[src/rtl/inst_mem_loader_if.sv]
// Bundle shared between inst_mem_loader and its environment.
//
// Signals:
//   load_req_i / load_len_i          load request pulse and word count
//   byte_valid_i / byte_i            byte-serial program stream into the loader
//   byte_ready_o                     loader accepts a byte this cycle
//   mem_wr_en_o / mem_addr_o /
//   mem_data_o                       instruction memory port (byte address)
//
// Modports:
//   slave  - the loader (consumes requests and bytes, drives the memory port)
//   master - the environment (issues requests, supplies bytes, observes memory)
interface inst_mem_loader_if #(
    parameter int CPU_WIDTH = 32,
    parameter int LEN_WIDTH = 16
);
    logic                 load_req_i;
    logic [LEN_WIDTH-1:0] load_len_i;
    logic                 byte_valid_i;
    logic [7:0]           byte_i;
    logic                 byte_ready_o;
    logic                 mem_wr_en_o;
    logic [CPU_WIDTH-1:0] mem_addr_o;
    logic [CPU_WIDTH-1:0] mem_data_o;

    modport slave (
        input  load_req_i, load_len_i, byte_valid_i, byte_i,
        output byte_ready_o, mem_wr_en_o, mem_addr_o, mem_data_o
    );

    modport master (
        output load_req_i, load_len_i, byte_valid_i, byte_i,
        input  byte_ready_o, mem_wr_en_o, mem_addr_o, mem_data_o
    );
endinterface

[src/rtl/inst_mem_loader.sv]
// Boot-time instruction memory loader.
//
// Shares the instruction memory's single address port between the CPU fetch
// path and a byte-serial program loader. On an accepted load request the core
// is held, incoming bytes are packed little-endian into 32-bit words, and the
// words are written to consecutive word addresses starting at 0. Outside a
// load the block is transparent: the fetch PC drives the address and writes
// are disabled.
//
// Ports:
//   clk          single clock, rising edge
//   rst_n        synchronous active-low reset
//   bus          inst_mem_loader_if.slave (request, byte stream, memory port)
//   cpu_pc_i     core fetch byte address
//   cpu_hold_o   core must stall while high
//   load_busy_o  load in progress
//   load_done_o  one-cycle pulse when a load finishes
//   load_err_o   sticky: last request was longer than the memory
module inst_mem_loader #(
    parameter int CPU_WIDTH           = 32,
    parameter int INST_MEM_ADDR_DEPTH = 4096,
    parameter int LEN_WIDTH           = 16
) (
    input  logic                 clk,
    input  logic                 rst_n,
    inst_mem_loader_if.slave     bus,
    input  logic [CPU_WIDTH-1:0] cpu_pc_i,
    output logic                 cpu_hold_o,
    output logic                 load_busy_o,
    output logic                 load_done_o,
    output logic                 load_err_o
);

    typedef enum logic [1:0] {
        RUN     = 2'd0,
        COLLECT = 2'd1,
        WRITE   = 2'd2,
        DONE    = 2'd3
    } state_t;

    localparam logic [31:0] DEPTH_W = 32'(INST_MEM_ADDR_DEPTH);
    localparam logic [LEN_WIDTH-1:0] LEN_ONE = LEN_WIDTH'(1);

    state_t               state_q, state_d;
    logic [LEN_WIDTH-1:0] len_q, len_d;
    logic [LEN_WIDTH-1:0] word_idx_q, word_idx_d;
    logic [1:0]           byte_cnt_q, byte_cnt_d;
    logic [CPU_WIDTH-1:0] word_q, word_d;
    logic                 err_q, err_d;

    // Widen the requested length so the comparison against the depth is
    // independent of LEN_WIDTH.
    logic len_too_long;
    assign len_too_long = 32'(bus.load_len_i) > DEPTH_W;

    always_ff @(posedge clk) begin
        if (!rst_n) begin
            state_q    <= RUN;
            len_q      <= '0;
            word_idx_q <= '0;
            byte_cnt_q <= '0;
            word_q     <= '0;
            err_q      <= 1'b0;
        end else begin
            state_q    <= state_d;
            len_q      <= len_d;
            word_idx_q <= word_idx_d;
            byte_cnt_q <= byte_cnt_d;
            word_q     <= word_d;
            err_q      <= err_d;
        end
    end

    always_comb begin
        state_d    = state_q;
        len_d      = len_q;
        word_idx_d = word_idx_q;
        byte_cnt_d = byte_cnt_q;
        word_d     = word_q;
        err_d      = err_q;

        case (state_q)
            RUN: begin
                if (bus.load_req_i) begin
                    if (len_too_long) begin
                        // Rejected: flag it and keep running the core.
                        err_d = 1'b1;
                    end else if (bus.load_len_i == '0) begin
                        err_d   = 1'b0;
                        state_d = DONE;
                    end else begin
                        err_d      = 1'b0;
                        len_d      = bus.load_len_i;
                        word_idx_d = '0;
                        byte_cnt_d = '0;
                        state_d    = COLLECT;
                    end
                end
            end
            COLLECT: begin
                if (bus.byte_valid_i) begin
                    // Lane 0 is the least significant byte.
                    word_d[{byte_cnt_q, 3'b000} +: 8] = bus.byte_i;
                    byte_cnt_d = byte_cnt_q + 2'd1;
                    if (byte_cnt_q == 2'd3) begin
                        state_d = WRITE;
                    end
                end
            end
            WRITE: begin
                if (word_idx_q == len_q - LEN_ONE) begin
                    state_d = DONE;
                end else begin
                    word_idx_d = word_idx_q + LEN_ONE;
                    state_d    = COLLECT;
                end
            end
            DONE: begin
                state_d = RUN;
            end
            default: begin
                state_d = RUN;
            end
        endcase
    end

    // Outputs are decodes of registered state; only the RUN-state address
    // path is a combinational pass-through of the fetch PC.
    assign bus.byte_ready_o = (state_q == COLLECT);
    assign bus.mem_wr_en_o  = (state_q == WRITE);
    assign bus.mem_data_o   = word_q;
    assign bus.mem_addr_o   = (state_q == RUN) ? cpu_pc_i
                                               : CPU_WIDTH'({word_idx_q, 2'b00});

    assign cpu_hold_o  = (state_q != RUN);
    assign load_busy_o = (state_q != RUN);
    assign load_done_o = (state_q == DONE);
    assign load_err_o  = err_q;

endmodule

[src/flat_wrapper.sv]
// flat-port wrapper written by rule: the top's interface ports become plain ports
module inst_mem_loader_flat 
#(
    parameter int CPU_WIDTH           = 32,
    parameter int INST_MEM_ADDR_DEPTH = 4096,
    parameter int LEN_WIDTH           = 16
)
  (clk, rst_n, cpu_pc_i, cpu_hold_o, load_busy_o, load_done_o, load_err_o, bus_load_req_i, bus_load_len_i, bus_byte_valid_i, bus_byte_i, bus_byte_ready_o, bus_mem_wr_en_o, bus_mem_addr_o, bus_mem_data_o);
  inst_mem_loader_if #(.CPU_WIDTH(CPU_WIDTH), .LEN_WIDTH(LEN_WIDTH)) bus_i ();
  input  logic clk;
  input  logic rst_n;
  input  logic [CPU_WIDTH-1:0] cpu_pc_i;
  output logic cpu_hold_o;
  output logic load_busy_o;
  output logic load_done_o;
  output logic load_err_o;
  input wire logic [$bits(bus_i.load_req_i)-1:0] bus_load_req_i;
  input wire logic [$bits(bus_i.load_len_i)-1:0] bus_load_len_i;
  input wire logic [$bits(bus_i.byte_valid_i)-1:0] bus_byte_valid_i;
  input wire logic [$bits(bus_i.byte_i)-1:0] bus_byte_i;
  output wire logic [$bits(bus_i.byte_ready_o)-1:0] bus_byte_ready_o;
  output wire logic [$bits(bus_i.mem_wr_en_o)-1:0] bus_mem_wr_en_o;
  output wire logic [$bits(bus_i.mem_addr_o)-1:0] bus_mem_addr_o;
  output wire logic [$bits(bus_i.mem_data_o)-1:0] bus_mem_data_o;
  assign bus_i.load_req_i = bus_load_req_i;
  assign bus_i.load_len_i = bus_load_len_i;
  assign bus_i.byte_valid_i = bus_byte_valid_i;
  assign bus_i.byte_i = bus_byte_i;
  assign bus_byte_ready_o = bus_i.byte_ready_o;
  assign bus_mem_wr_en_o = bus_i.mem_wr_en_o;
  assign bus_mem_addr_o = bus_i.mem_addr_o;
  assign bus_mem_data_o = bus_i.mem_data_o;
  inst_mem_loader #(.CPU_WIDTH(CPU_WIDTH), .INST_MEM_ADDR_DEPTH(INST_MEM_ADDR_DEPTH), .LEN_WIDTH(LEN_WIDTH)) u_core (.clk(clk), .rst_n(rst_n), .bus(bus_i), .cpu_pc_i(cpu_pc_i), .cpu_hold_o(cpu_hold_o), .load_busy_o(load_busy_o), .load_done_o(load_done_o), .load_err_o(load_err_o));
endmodule
[config.mk]
export PLATFORM = ihp-sg13g2
export DESIGN_NAME = inst_mem_loader_flat
export DESIGN_NICKNAME = d
export VERILOG_FILES = /design/src/rtl/inst_mem_loader_if.sv /design/src/rtl/inst_mem_loader.sv /design/src/flat_wrapper.sv
export SDC_FILE = /design/constraint.sdc
export NUM_CORES = 1
export LEC_CHECK = 0
export BUFFER_PORTS_ARGS = -buffer_cell sg13g2_buf_4
export CORE_MARGIN = 22
export CORE_UTILIZATION = 25
export CTS_BUF_LIST = sg13g2_buf_8
export CTS_CLUSTER_SIZE = 8
export DETAILED_ROUTE_END_ITERATION = 8
export PLACE_DENSITY = 0.49
export SLEW_MARGIN = 20
export SYNTH_ARGS = -nofsm -noshare
export SYNTH_HDL_FRONTEND = slang
export SYNTH_SLANG_ARGS = --single-unit
[constraint.sdc]
create_clock -name clk -period 2.2 [get_ports clk]
set_clock_uncertainty 0.2 [all_clocks]
set_input_delay 0.44 -clock clk [delete_from_list [all_inputs] [get_ports clk]]
set_output_delay 0.44 -clock clk [all_outputs]
set_load 0.02 [all_outputs]
==> results.cfg, run 1 <==
[die]
die-area_um2 = 48100
start_util = 0.253
num_rows = 46
ios = 130
die_y_um = 219
design.core.area_um2 = 30400
taps = 0
dieWidth_um = 219

[global_route]
grt_overflow = 0
grt_pass1_wl_mm = 30.3
antenna_found_initial = 0
grt_use_metal3 = 0.0888
grt-busiest-layer = Metal2
grt_pass1_vias = 4226
grtUsagemetal2 = 0.145
grt_use_total = 0.0570
grt_max_degree = 17
grt_util_metal4 = 0.000185

[sta]
setup_tns_ns = 0
finalSetupViolCount = 0
finalCriticalPeriod_ns = 1.99
drv_slew = 0
max-slew-margin-rel = 0.886
layout_worst_path_cycle_share = 0.905
drv_fanout = 1
holdWs_ns = 0.0935
setup_slack_ns = 0.210
fmax_mhz = 503
worstMarginPinSlew_ns = 0.287
rsz0062_at_grt = no
hold_violations = 0

[place]
gp_congestion = 0.555
numPortBuffers = 129
pre_cts_ws_ns = 0.116
placed_cells = 685
hpwl_mm = 16.4

[yosys]
synth_seq_cells = 69
syn_inst = 486
synth_top_area_cell = dfrbpq_1
synth_area_um2 = 7680
synth_area_leaders = dfrbpq_1 (44%), mux2_1 (9.9%), and2_1 (6.3%)
ys_seq_area_frac = 0.440
yosysWarnings = 1
synth.top_cell.area_share = 0.440
syn_area_per_cell_um2 = 15.8
synth_cell_types = 31

[clock_network]
htree_levels = 4
cts_hold_buf = 0
clock-root-buffer = buf_8
cts_resized = 0
cts_tree = done
path_clk_slew_ns = 0.03
insertion_delay_ns = 0.23
clockBufferDepth = 2
cts_inserted_buffers = 17
postCtsSetupBuffers = 0
cts.sinks = 69

[worst_hold_path]
hold_depth = 2
hold_path_class = reg -> reg

[drt]
routed_wl_mm = 19.9
route.vias.total = 3925
antenna_left = 0
drc = 0
firstDrtPassIters = 4
drt_iter0_drc = 139
routedWlPerCell_um = 27.9
viasPerCell = 5.50

[worst_setup_path]
r2r_slack_ns = 0.21
critPathMaxFanout = 6
arrival_ns = 1.88
required_ns = 2.09
reg2reg_depth = 9
cp-start-kind = flip-flop
worstSetupEndpointType = flip-flop
worstSetupPathType = reg -> reg

[finish]
fillers = 2012
fin_nets = 764
final_cells = 713
fin_util = 0.344
syn2layout_area_growth_pct = 36.0
antennaDiodeCount = 0
drive_gt1_frac = 0.216

[pwr]
p_leak_nw = 1300
peakVddDrop_mv = 5.36
power.density_nw_per_um2 = 277

[run]
maxCapViolCount = 0

[run_status]
violations = fanout limit
outcome = finished with violations
sequential cells by signal, summed over array words and instances (netlist names):
name	count
u_core.bus.mem_data_o	32
u_core.word_idx_q	16
u_core.byte_cnt_q	2
u_core.len_q	16
u_core.state_q	2
u_core.load_err_o	1
synth_stat cells:
| library cell | instances |
|---|---|
| or3_1 | 2 |
| nor4_2 | 3 |
| a21oi_1 | 25 |
| nand3b_1 | 4 |
| or4_1 | 2 |
| a22oi_1 | 17 |
| nor2b_1 | 5 |
| dfrbpq_1 | 69 |
| tiehi | 1 |
| and3_1 | 6 |
| and2_1 | 53 |
| nor2_1 | 24 |
| xor2_1 | 8 |
| nand2b_1 | 11 |
| and4_1 | 4 |
| buf_1 | 31 |
| nor3_1 | 12 |
| nand2_1 | 48 |
| buf_8 | 2 |
| nor4_1 | 20 |
| buf_4 | 2 |
| nand3_1 | 10 |
| o21ai_1 | 38 |
| buf_2 | 10 |
| buf_16 | 1 |
| or2_1 | 3 |
| a21o_1 | 3 |
| xnor2_1 | 7 |
| mux2_1 | 42 |
| inv_1 | 13 |
| nand4_1 | 10 |
critical path: stages, from the launching register on:
cell and delay (ns):
dfrbpq_1 0.18, buf_1 0.11, or4_1 0.28, o21ai_1 0.11, nand4_1 0.13, nor4_1 0.18, nand4_1 0.21, and2_1 0.17
buf_1 0.16, o21ai_1 0.12
power by group:
part	internal [mW]	switching, mW
registers	1.71	0.00374
clock network	0.576	0.373
logic	0.122	0.113
total	2.40	0.490
metal layers:
layer,wire length (um),part of all wire,vias up
Metal4,318,0.016,0
Metal3,8400,0.42,62
Metal5,0,0,-
Metal2,11200,0.56,1743
Metal1,-,-,2120
layout make-up:
class | count | area (um^2) | share of cell area
sequential | 69 | 3380 | 0.324
clock inverter | 11 | 59.9 | 0.00573
clock buffer | 17 | 401 | 0.0384
timing repair buffer | 177 | 2250 | 0.215
multi-input combinational | 357 | 3780 | 0.362
tie | 69 | 501 | 0.0479
inverter | 13 | 70.8 | 0.00678
path summary, 6_finish.rpt:
kind,startpoint,end
hold / removal,u_core.load_err_o$_SDFFE_PN0P_,u_core.load_err_o$_SDFFE_PN0P_
setup / recovery,u_core.len_q[0]$_SDFFE_PN0P_,u_core.word_idx_q[3]$_SDFFE_PN0P_
setup reg to reg,u_core.len_q[0]$_SDFFE_PN0P_,u_core.word_idx_q[3]$_SDFFE_PN0P_
hold reg to reg,u_core.load_err_o$_SDFFE_PN0P_,u_core.load_err_o$_SDFFE_PN0P_
through the flow:
| stage | area (um^2) | power (mW) |
|---|---|---|
| after floorplan | 8170 | 1.83 |
| after global placement | 9980 | 1.96 |
| after detailed placement | 9980 | 1.96 |
| after CTS | 10400 | 2.92 |
| after global routing | 10400 | 3.00 |
| final | 10400 | 2.90 |
placed cells by master (no fill, tap or decap), drive strengths merged, types with 5 or more instances in the layout:
cell,netlist,routed
a21oi,25,25
a22oi,17,17
and2,53,53
and3,6,6
buf,46,194
dfrbpq,69,69
inv,13,24
mux2,42,42
nand2,48,48
nand2b,11,11
nand3,10,10
nand4,10,10
nor2,24,24
nor2b,5,5
nor3,12,12
nor4,23,23
o21ai,38,38
tiehi,1,69
xnor2,7,7
xor2,8,8
kinds of logic after synthesis:
logic type                count (synthesis)  share of synthesized area
AOI/OAI and AO/OA                        83                      0.103
xor gates and xnor gates                 15                     0.0284
buffers and inverters                    59                     0.0662
DFF                                      69                      0.440
muxes                                    42                     0.0993
other                                     1                   0.000945
and+or+nand+nor                         217                      0.261
No activity file was read; power rests on OpenSTA's default activity.
==> run 2, diff against run 1 <==
--- a/config.mk
+++ b/config.mk
@@ -5,13 +5,14 @@
 export SDC_FILE = /design/constraint.sdc
 export NUM_CORES = 1
 export LEC_CHECK = 0
+export ABC_AREA = 1
 export BUFFER_PORTS_ARGS = -buffer_cell sg13g2_buf_4
 export CORE_MARGIN = 22
 export CORE_UTILIZATION = 25
 export CTS_BUF_LIST = sg13g2_buf_8
 export CTS_CLUSTER_SIZE = 8
 export DETAILED_ROUTE_END_ITERATION = 8
-export PLACE_DENSITY = 0.49
+export PLACE_DENSITY = 0.5
 export SLEW_MARGIN = 20
 export SYNTH_ARGS = -nofsm -noshare
 export SYNTH_HDL_FRONTEND = slang
==> run 2 against run 1 <==
Effect of this change:
- the run still ends with fanout limit unresolved
- global-route usage shrank 0.13 points
- power grew 26%
- die area shrank 2.6%
- combinational power grew to 3.4 times the previous value
- sequential power grew 9.9%
- first-iteration DRC count grew 14%
- critical path depth grew 8
- cell area grew 1.7%
- via count grew 4.0%
- critical path type unchanged
- sequential share of layout area shrank 0.53 points
==> results.cfg, run 2 <==
[sta]
layout_worst_path_cycle_share = 0.948
holdWs_ns = 0.0903
hold_violations = 0
rsz0062_at_grt = yes
finalSetupViolCount = 0
max-slew-margin-rel = 0.886
drv_fanout = 1
worstMarginPinSlew_ns = 0.286
fmax_mhz = 480
setup_tns_ns = 0
finalCriticalPeriod_ns = 2.08
drv_slew = 0

[run_status]
violations = fanout limit
outcome = finished with violations

[place]
gp_congestion = 0.532
hpwl_mm = 16.2
numPortBuffers = 129

[pwr]
peakVddDrop_mv = 2.79
power.density_nw_per_um2 = 343
p_leak_nw = 1220

[yosys]
syn_area_per_cell_um2 = 13.3
synth_cell_types = 27
synth_top_area_cell = dfrbpq_1
synth_area_um2 = 7420
yosysMostFrequentCell = nand2_1
ys_seq_area_frac = 0.455
yosysWarnings = 1
yosys-top-cells-count = nand2_1 (97), inv_1 (85), dfrbpq_1 (69)
yosys_most_used_dff = dfrbpq_1
synth_area_leaders = dfrbpq_1 (46%), nand2_1 (9.5%), o21ai_1 (8.1%)
syn_inst = 560
synth.top_cell.area_share = 0.455
synth_seq_cells = 69

[worst_setup_path]
cp-start-kind = flip-flop
crit_path_frequent_cell = nand3_1
reg2reg_from = u_core.len_q[0]$_SDFFE_PN0P_
worstSetupPathType = reg -> reg
cp_cell_sequence = nor2_2, nand3_1, nor3_2, nand3_1, buf_4, nor3_2, buf_2, nand4_1, nand2_1, xnor2_1, nor2b_1, nand3_1, buf_4, buf_8, nand4_1, nand2_1, nor2_1
crit_start = u_core.len_q[0]$_SDFFE_PN0P_
r2r_slack_ns = 0.12
required_ns = 2.11
slowest_stage = dfrbpq_2
crit_buf_inv = 4
worstSetupEndpointType = flip-flop
critPathMaxFanout = 8
max_stage_delay_ns = 0.18
crit_family = simple AND/OR/NAND/NOR gates
arrival_ns = 1.99

[die]
num_rows = 45
ios = 130
die-area_um2 = 46800
taps = 0
die_y_um = 216
design.core.area_um2 = 29200
dieWidth_um = 216
start_util = 0.254

[finish]
final_common_cell = buf_4
final_cell_mix = buf_4 (134), inv_1 (96), nand2_1 (90), tiehi (69), dfrbpq_1 (68)
antennaDiodeCount = 0
drive_gt1_frac = 0.233
syn2layout_area_growth_pct = 43.1
largest_register_ffs = 32
fin_nets = 868

[drt]
viasPerCell = 5.00
drc = 0
metal4_length_um = 296
antenna_left = 0
route.vias.total = 4081
drt_iter0_drc = 159
routedWlPerCell_um = 23.6
firstDrtPassIters = 4
wl_metal3_mm = 7.73
routed_wl_mm = 19.2
wirelength_metal2_mm = 11.2

[global_route]
grt_use_total = 0.0557
grt_max_degree = 17
antenna_found_initial = 0
grt_overflow = 0
grt_pass1_wl_mm = 29.2
grt_pass1_vias = 4196

[worst_hold_path]
hp-start = u_core.bus.mem_data_o[0]$_SDFFE_PN0P_
hold_path_class = reg -> reg

[clock_network]
clock-root-buffer = buf_8
cts_hold_buf = 0
insertion_delay_ns = 0.23
htree_levels = 4
clockBufferDepth = 2
cts_inserted_buffers = 17
cts.sinks = 69
cts_tree = done
path_clk_slew_ns = 0.03

[run]
maxCapViolCount = 0
run 2: area by class of cell:
cell class / count / area, um^2
Inverter: 86 / 474
Timing Repair Buffer: 194 / 2480
Multi-Input combinational cell: 371 / 3320
Sequential cell: 69 / 3380
Clock buffer: 17 / 401
Clock inverter: 11 / 59.9
Fill cell: 1957 / 18600
Tie cell: 69 / 501
run 2: cell families (layout without fill, tap and decap cells):
group                  after synthesis  count (layout)  share of synthesized area
AND/OR/NAND/NOR                    233             233                      0.262
XOR/XNOR                            14              14                     0.0274
other                                1              69                   0.000978
buffers and inverters              119             308                      0.102
flip-flops                          69              69                      0.455
AO/OA/AOI/OAI                      124             124                      0.152
run 2: routing by layer:
| metal | part of all wire | up-vias | global-route usage |
|---|---|---|---|
| Metal4 | 0.015 | 0 | 0 |
| Metal2 | 0.58 | 1751 | 0.147 |
| Metal3 | 0.40 | 44 | 0.0831 |
| Metal1 | - | 2286 | - |
| Metal5 | 0 | - | 0 |
run 2: path summary, 6_finish.rpt:
path,endpoint,cells after the start
worst min register to register,u_core.bus.mem_data_o[0]$_SDFFE_PN0P_,2
worst max-delay path,u_core.word_idx_q[7]$_SDFFE_PN0P_,17
worst max register to register,u_core.word_idx_q[7]$_SDFFE_PN0P_,17
worst min-delay path,u_core.bus.mem_data_o[0]$_SDFFE_PN0P_,2
run 2: report_power, final:
group	switching (mW)	internal, mW
Clock	0.375	0.576
Combinational	0.437	0.371
Sequential	0.0563	1.82
run 2: tightest hold or removal path, delay by kind of cell (launching register included):
kind,cells,cell delay (ns)
buffers and inverters,1,0.03
DFF,1,0.18
AOI/OAI and AO/OA,1,0.05
run 2: per-stage QoR:
stage / utilization / std cells / setup slack (ns) / area (um^2) / power, mW
after global routing: 0.363 / 817 / -0.0193 / 10600 / 3.82
after detailed placement: 0.345 / 786 / 0.0473 / 10100 / 2.70
after CTS: 0.361 / 814 / 0.0180 / 10500 / 3.67
final: 0.363 / 817 / 0.115 / 10600 / 3.64
after global placement: 0.345 / 786 / 0.0603 / 10100 / 2.69
after floorplan: - / 628 / 0.105 / 7920 / 2.33
run 2: timing repair:
action	4_1_cts	5_1_grt
setup buffers	0	3
endpoints found under the hold margin	0	0
gates resized for setup	0	14
setup endpoints to repair	0	15
==> run 3, diff against run 2 <==
--- a/config.mk
+++ b/config.mk
@@ -12,7 +12,7 @@
 export CTS_BUF_LIST = sg13g2_buf_8
 export CTS_CLUSTER_SIZE = 8
 export DETAILED_ROUTE_END_ITERATION = 8
-export PLACE_DENSITY = 0.5
+export PLACE_DENSITY = 0.51
 export SLEW_MARGIN = 20
 export SYNTH_ARGS = -nofsm -noshare
 export SYNTH_HDL_FRONTEND = slang
==> constraint.sdc (replaced) <==
create_clock -name clk -period 1.82 [get_ports clk]
set_clock_uncertainty 0.2 [all_clocks]
set_input_delay 0.364 -clock clk [delete_from_list [all_inputs] [get_ports clk]]
set_output_delay 0.364 -clock clk [all_outputs]
set_load 0.02 [all_outputs]
==> run 3 against run 2 <==
Effect of this change:
- the flow finishes with violations (fanout limit, setup timing)
- critical path depth increased by 1
- final cell count increased by 8.7%
- core utilization increased by 2.1 points
- non-clock buffer count increased by 67
- clock power increased by 23%
- sequential power increased by 20%
- worst setup slack got worse by 0.39 ns
- power increased by 23%
- cell area increased by 5.7%
==> results.cfg, run 3 (synthesized netlist as in run 2, its figures left out) <==
[run_status]
outcome = finished with violations
violations = fanout limit, setup timing

[place]
gp_congestion = 0.542
numPortBuffers = 129
pre_cts_ws_ns = -0.307
hpwl_mm = 16.0
placed_cells = 851
placed_area_um2 = 10600

[worst_setup_path]
r2r_slack_ns = -0.27
reg2reg_depth = 18
cp-endpoint = u_core.word_idx_q[4]$_SDFFE_PN0P_
critPathMaxFanout = 7
cp-start-kind = flip-flop
rr_endpoint = u_core.word_idx_q[4]$_SDFFE_PN0P_
reg2reg_from = u_core.len_q[0]$_SDFFE_PN0P_
worstSetupPathType = reg -> reg
required_ns = 1.74
crit_start = u_core.len_q[0]$_SDFFE_PN0P_
arrival_ns = 2.01
worstSetupEndpointType = flip-flop

[sta]
rsz0062_at_grt = yes
setup_slack_ns = -0.272
hold_violations = 0
drv_fanout = 1
max-slew-margin-rel = 0.859
drv_slew = 0
fmax_mhz = 478
finalSetupViolCount = 17
layout_worst_path_cycle_share = 1.15
finalCriticalPeriod_ns = 2.09
worstMarginPinSlew_ns = 0.353

[global_route]
grt_pass1_vias = 4346
grt_overflow = 0
grt_max_degree = 17
grt_use_total = 0.0553
grt_pass1_wl_mm = 29.0
antenna_found_initial = 0

[drt]
drt_iter0_drc = 160
routedWlPerCell_um = 21.3
firstDrtPassIters = 4
route.vias.total = 4134
routed_wl_mm = 19.0
viasPerCell = 4.66
antenna_left = 0
drc = 0

[finish]
final_area_um2 = 11200
drive_gt1_frac = 0.232
syn2layout_area_growth_pct = 51.3
final_common_cell = buf_4
largest_register_ffs = 32
antennaDiodeCount = 0
fin_nets = 935
final_cells = 888
final_cell_mix = buf_4 (135), buf_1 (105), inv_1 (99), nand2_1 (92), tiehi (69)

[worst_hold_path]
hp-start = u_core.bus.mem_data_o[20]$_SDFFE_PN0P_
hold_depth = 2
hold_path_class = reg -> reg

[pwr]
power.density_nw_per_um2 = 398
p_leak_nw = 1180
peakVddDrop_mv = 14.0

[clock_network]
clock-root-buffer = buf_8
cts_hold_buf = 0
clockBufferDepth = 2
htree_levels = 4
cts.sinks = 69
cts_inserted_buffers = 17
path_clk_slew_ns = 0.03
insertion_delay_ns = 0.23
cts_tree = done

[die]
num_rows = 45
taps = 0
die-area_um2 = 46800
ios = 130
start_util = 0.254
die_y_um = 216
design.core.area_um2 = 29200
dieWidth_um = 216

[run]
maxCapViolCount = 0
==> run 3: per-layer routing <==
layer	wire length [um]	part of all wire	global-route usage	up-vias
Metal3	7990	0.42	0.0859	22
Metal5	0	0	0	-
Metal2	10900	0.57	0.142	1684
Metal4	72	0.0038	0	0
Metal1	-	-	-	2428
==> run 3: worst min-delay path by stage <==
| stage | end |
|---|---|
| final | u_core.bus.mem_data_o[20]$_SDFFE_PN0P_ |
| after global placement | u_core.bus.mem_data_o[10]$_SDFFE_PN0P_ |
| after CTS | u_core.len_q[12]$_SDFFE_PN0P_ |
| after floorplan | u_core.len_q[14]$_SDFFE_PN0P_ |
| after global routing | u_core.len_q[12]$_SDFFE_PN0P_ |
| after detailed placement | u_core.bus.mem_data_o[10]$_SDFFE_PN0P_ |
==> run 3: final cells by class <==
type                       instances  area (um^2)
sequential                        69         3380
clock inverter                    15         81.6
tie                               69          501
clock buffer                      17          401
multi-input combinational        371         3330
inverter                          86          475
fill                            1969        18000
timing repair buffer             261         3060
==> run 3: critical path: stages, from the launching register on <==
cell and delay (ns):
dfrbpq_2 0.18, nor2_2 0.06, nand3_1 0.11, nor3_2 0.11, nand3_1 0.09, buf_4 0.10, nor3_2 0.09, buf_2 0.11
buf_1 0.08, xnor2_1 0.09, xnor2_1 0.11, nand3_1 0.11, nor2b_2 0.06, nand3_1 0.13, nand3_1 0.13, inv_4 0.06
buf_16 0.08, nor2_1 0.05, nor2_1 0.04
==> run 3: what timing repair did <==
action,4_1_cts,5_1_grt
resized for setup,8,15
endpoints found under the setup margin,29,42
setup buffers,3,2
pin swaps,0,2
==> run 3: report_power, final <==
part,switching [mW],total [mW],internal [mW]
Sequential,0.0590,2.26,2.20
Combinational,0.536,1.05,0.511
Clock,0.462,1.17,0.704
==> run 3: metrics by stage <==
stage | utilization | TNS (ns) | hold WS, ns | power (mW)
floorplan | - | -3.99 | 0.0688 | 2.83
global placement | 0.363 | -6.74 | 0.0818 | 3.30
global route | 0.384 | -7.90 | 0.0867 | 4.70
CTS | 0.382 | -4.66 | 0.0828 | 4.51
detailed placement | 0.363 | -6.85 | 0.0812 | 3.30
finish | 0.384 | -4.42 | 0.0891 | 4.48
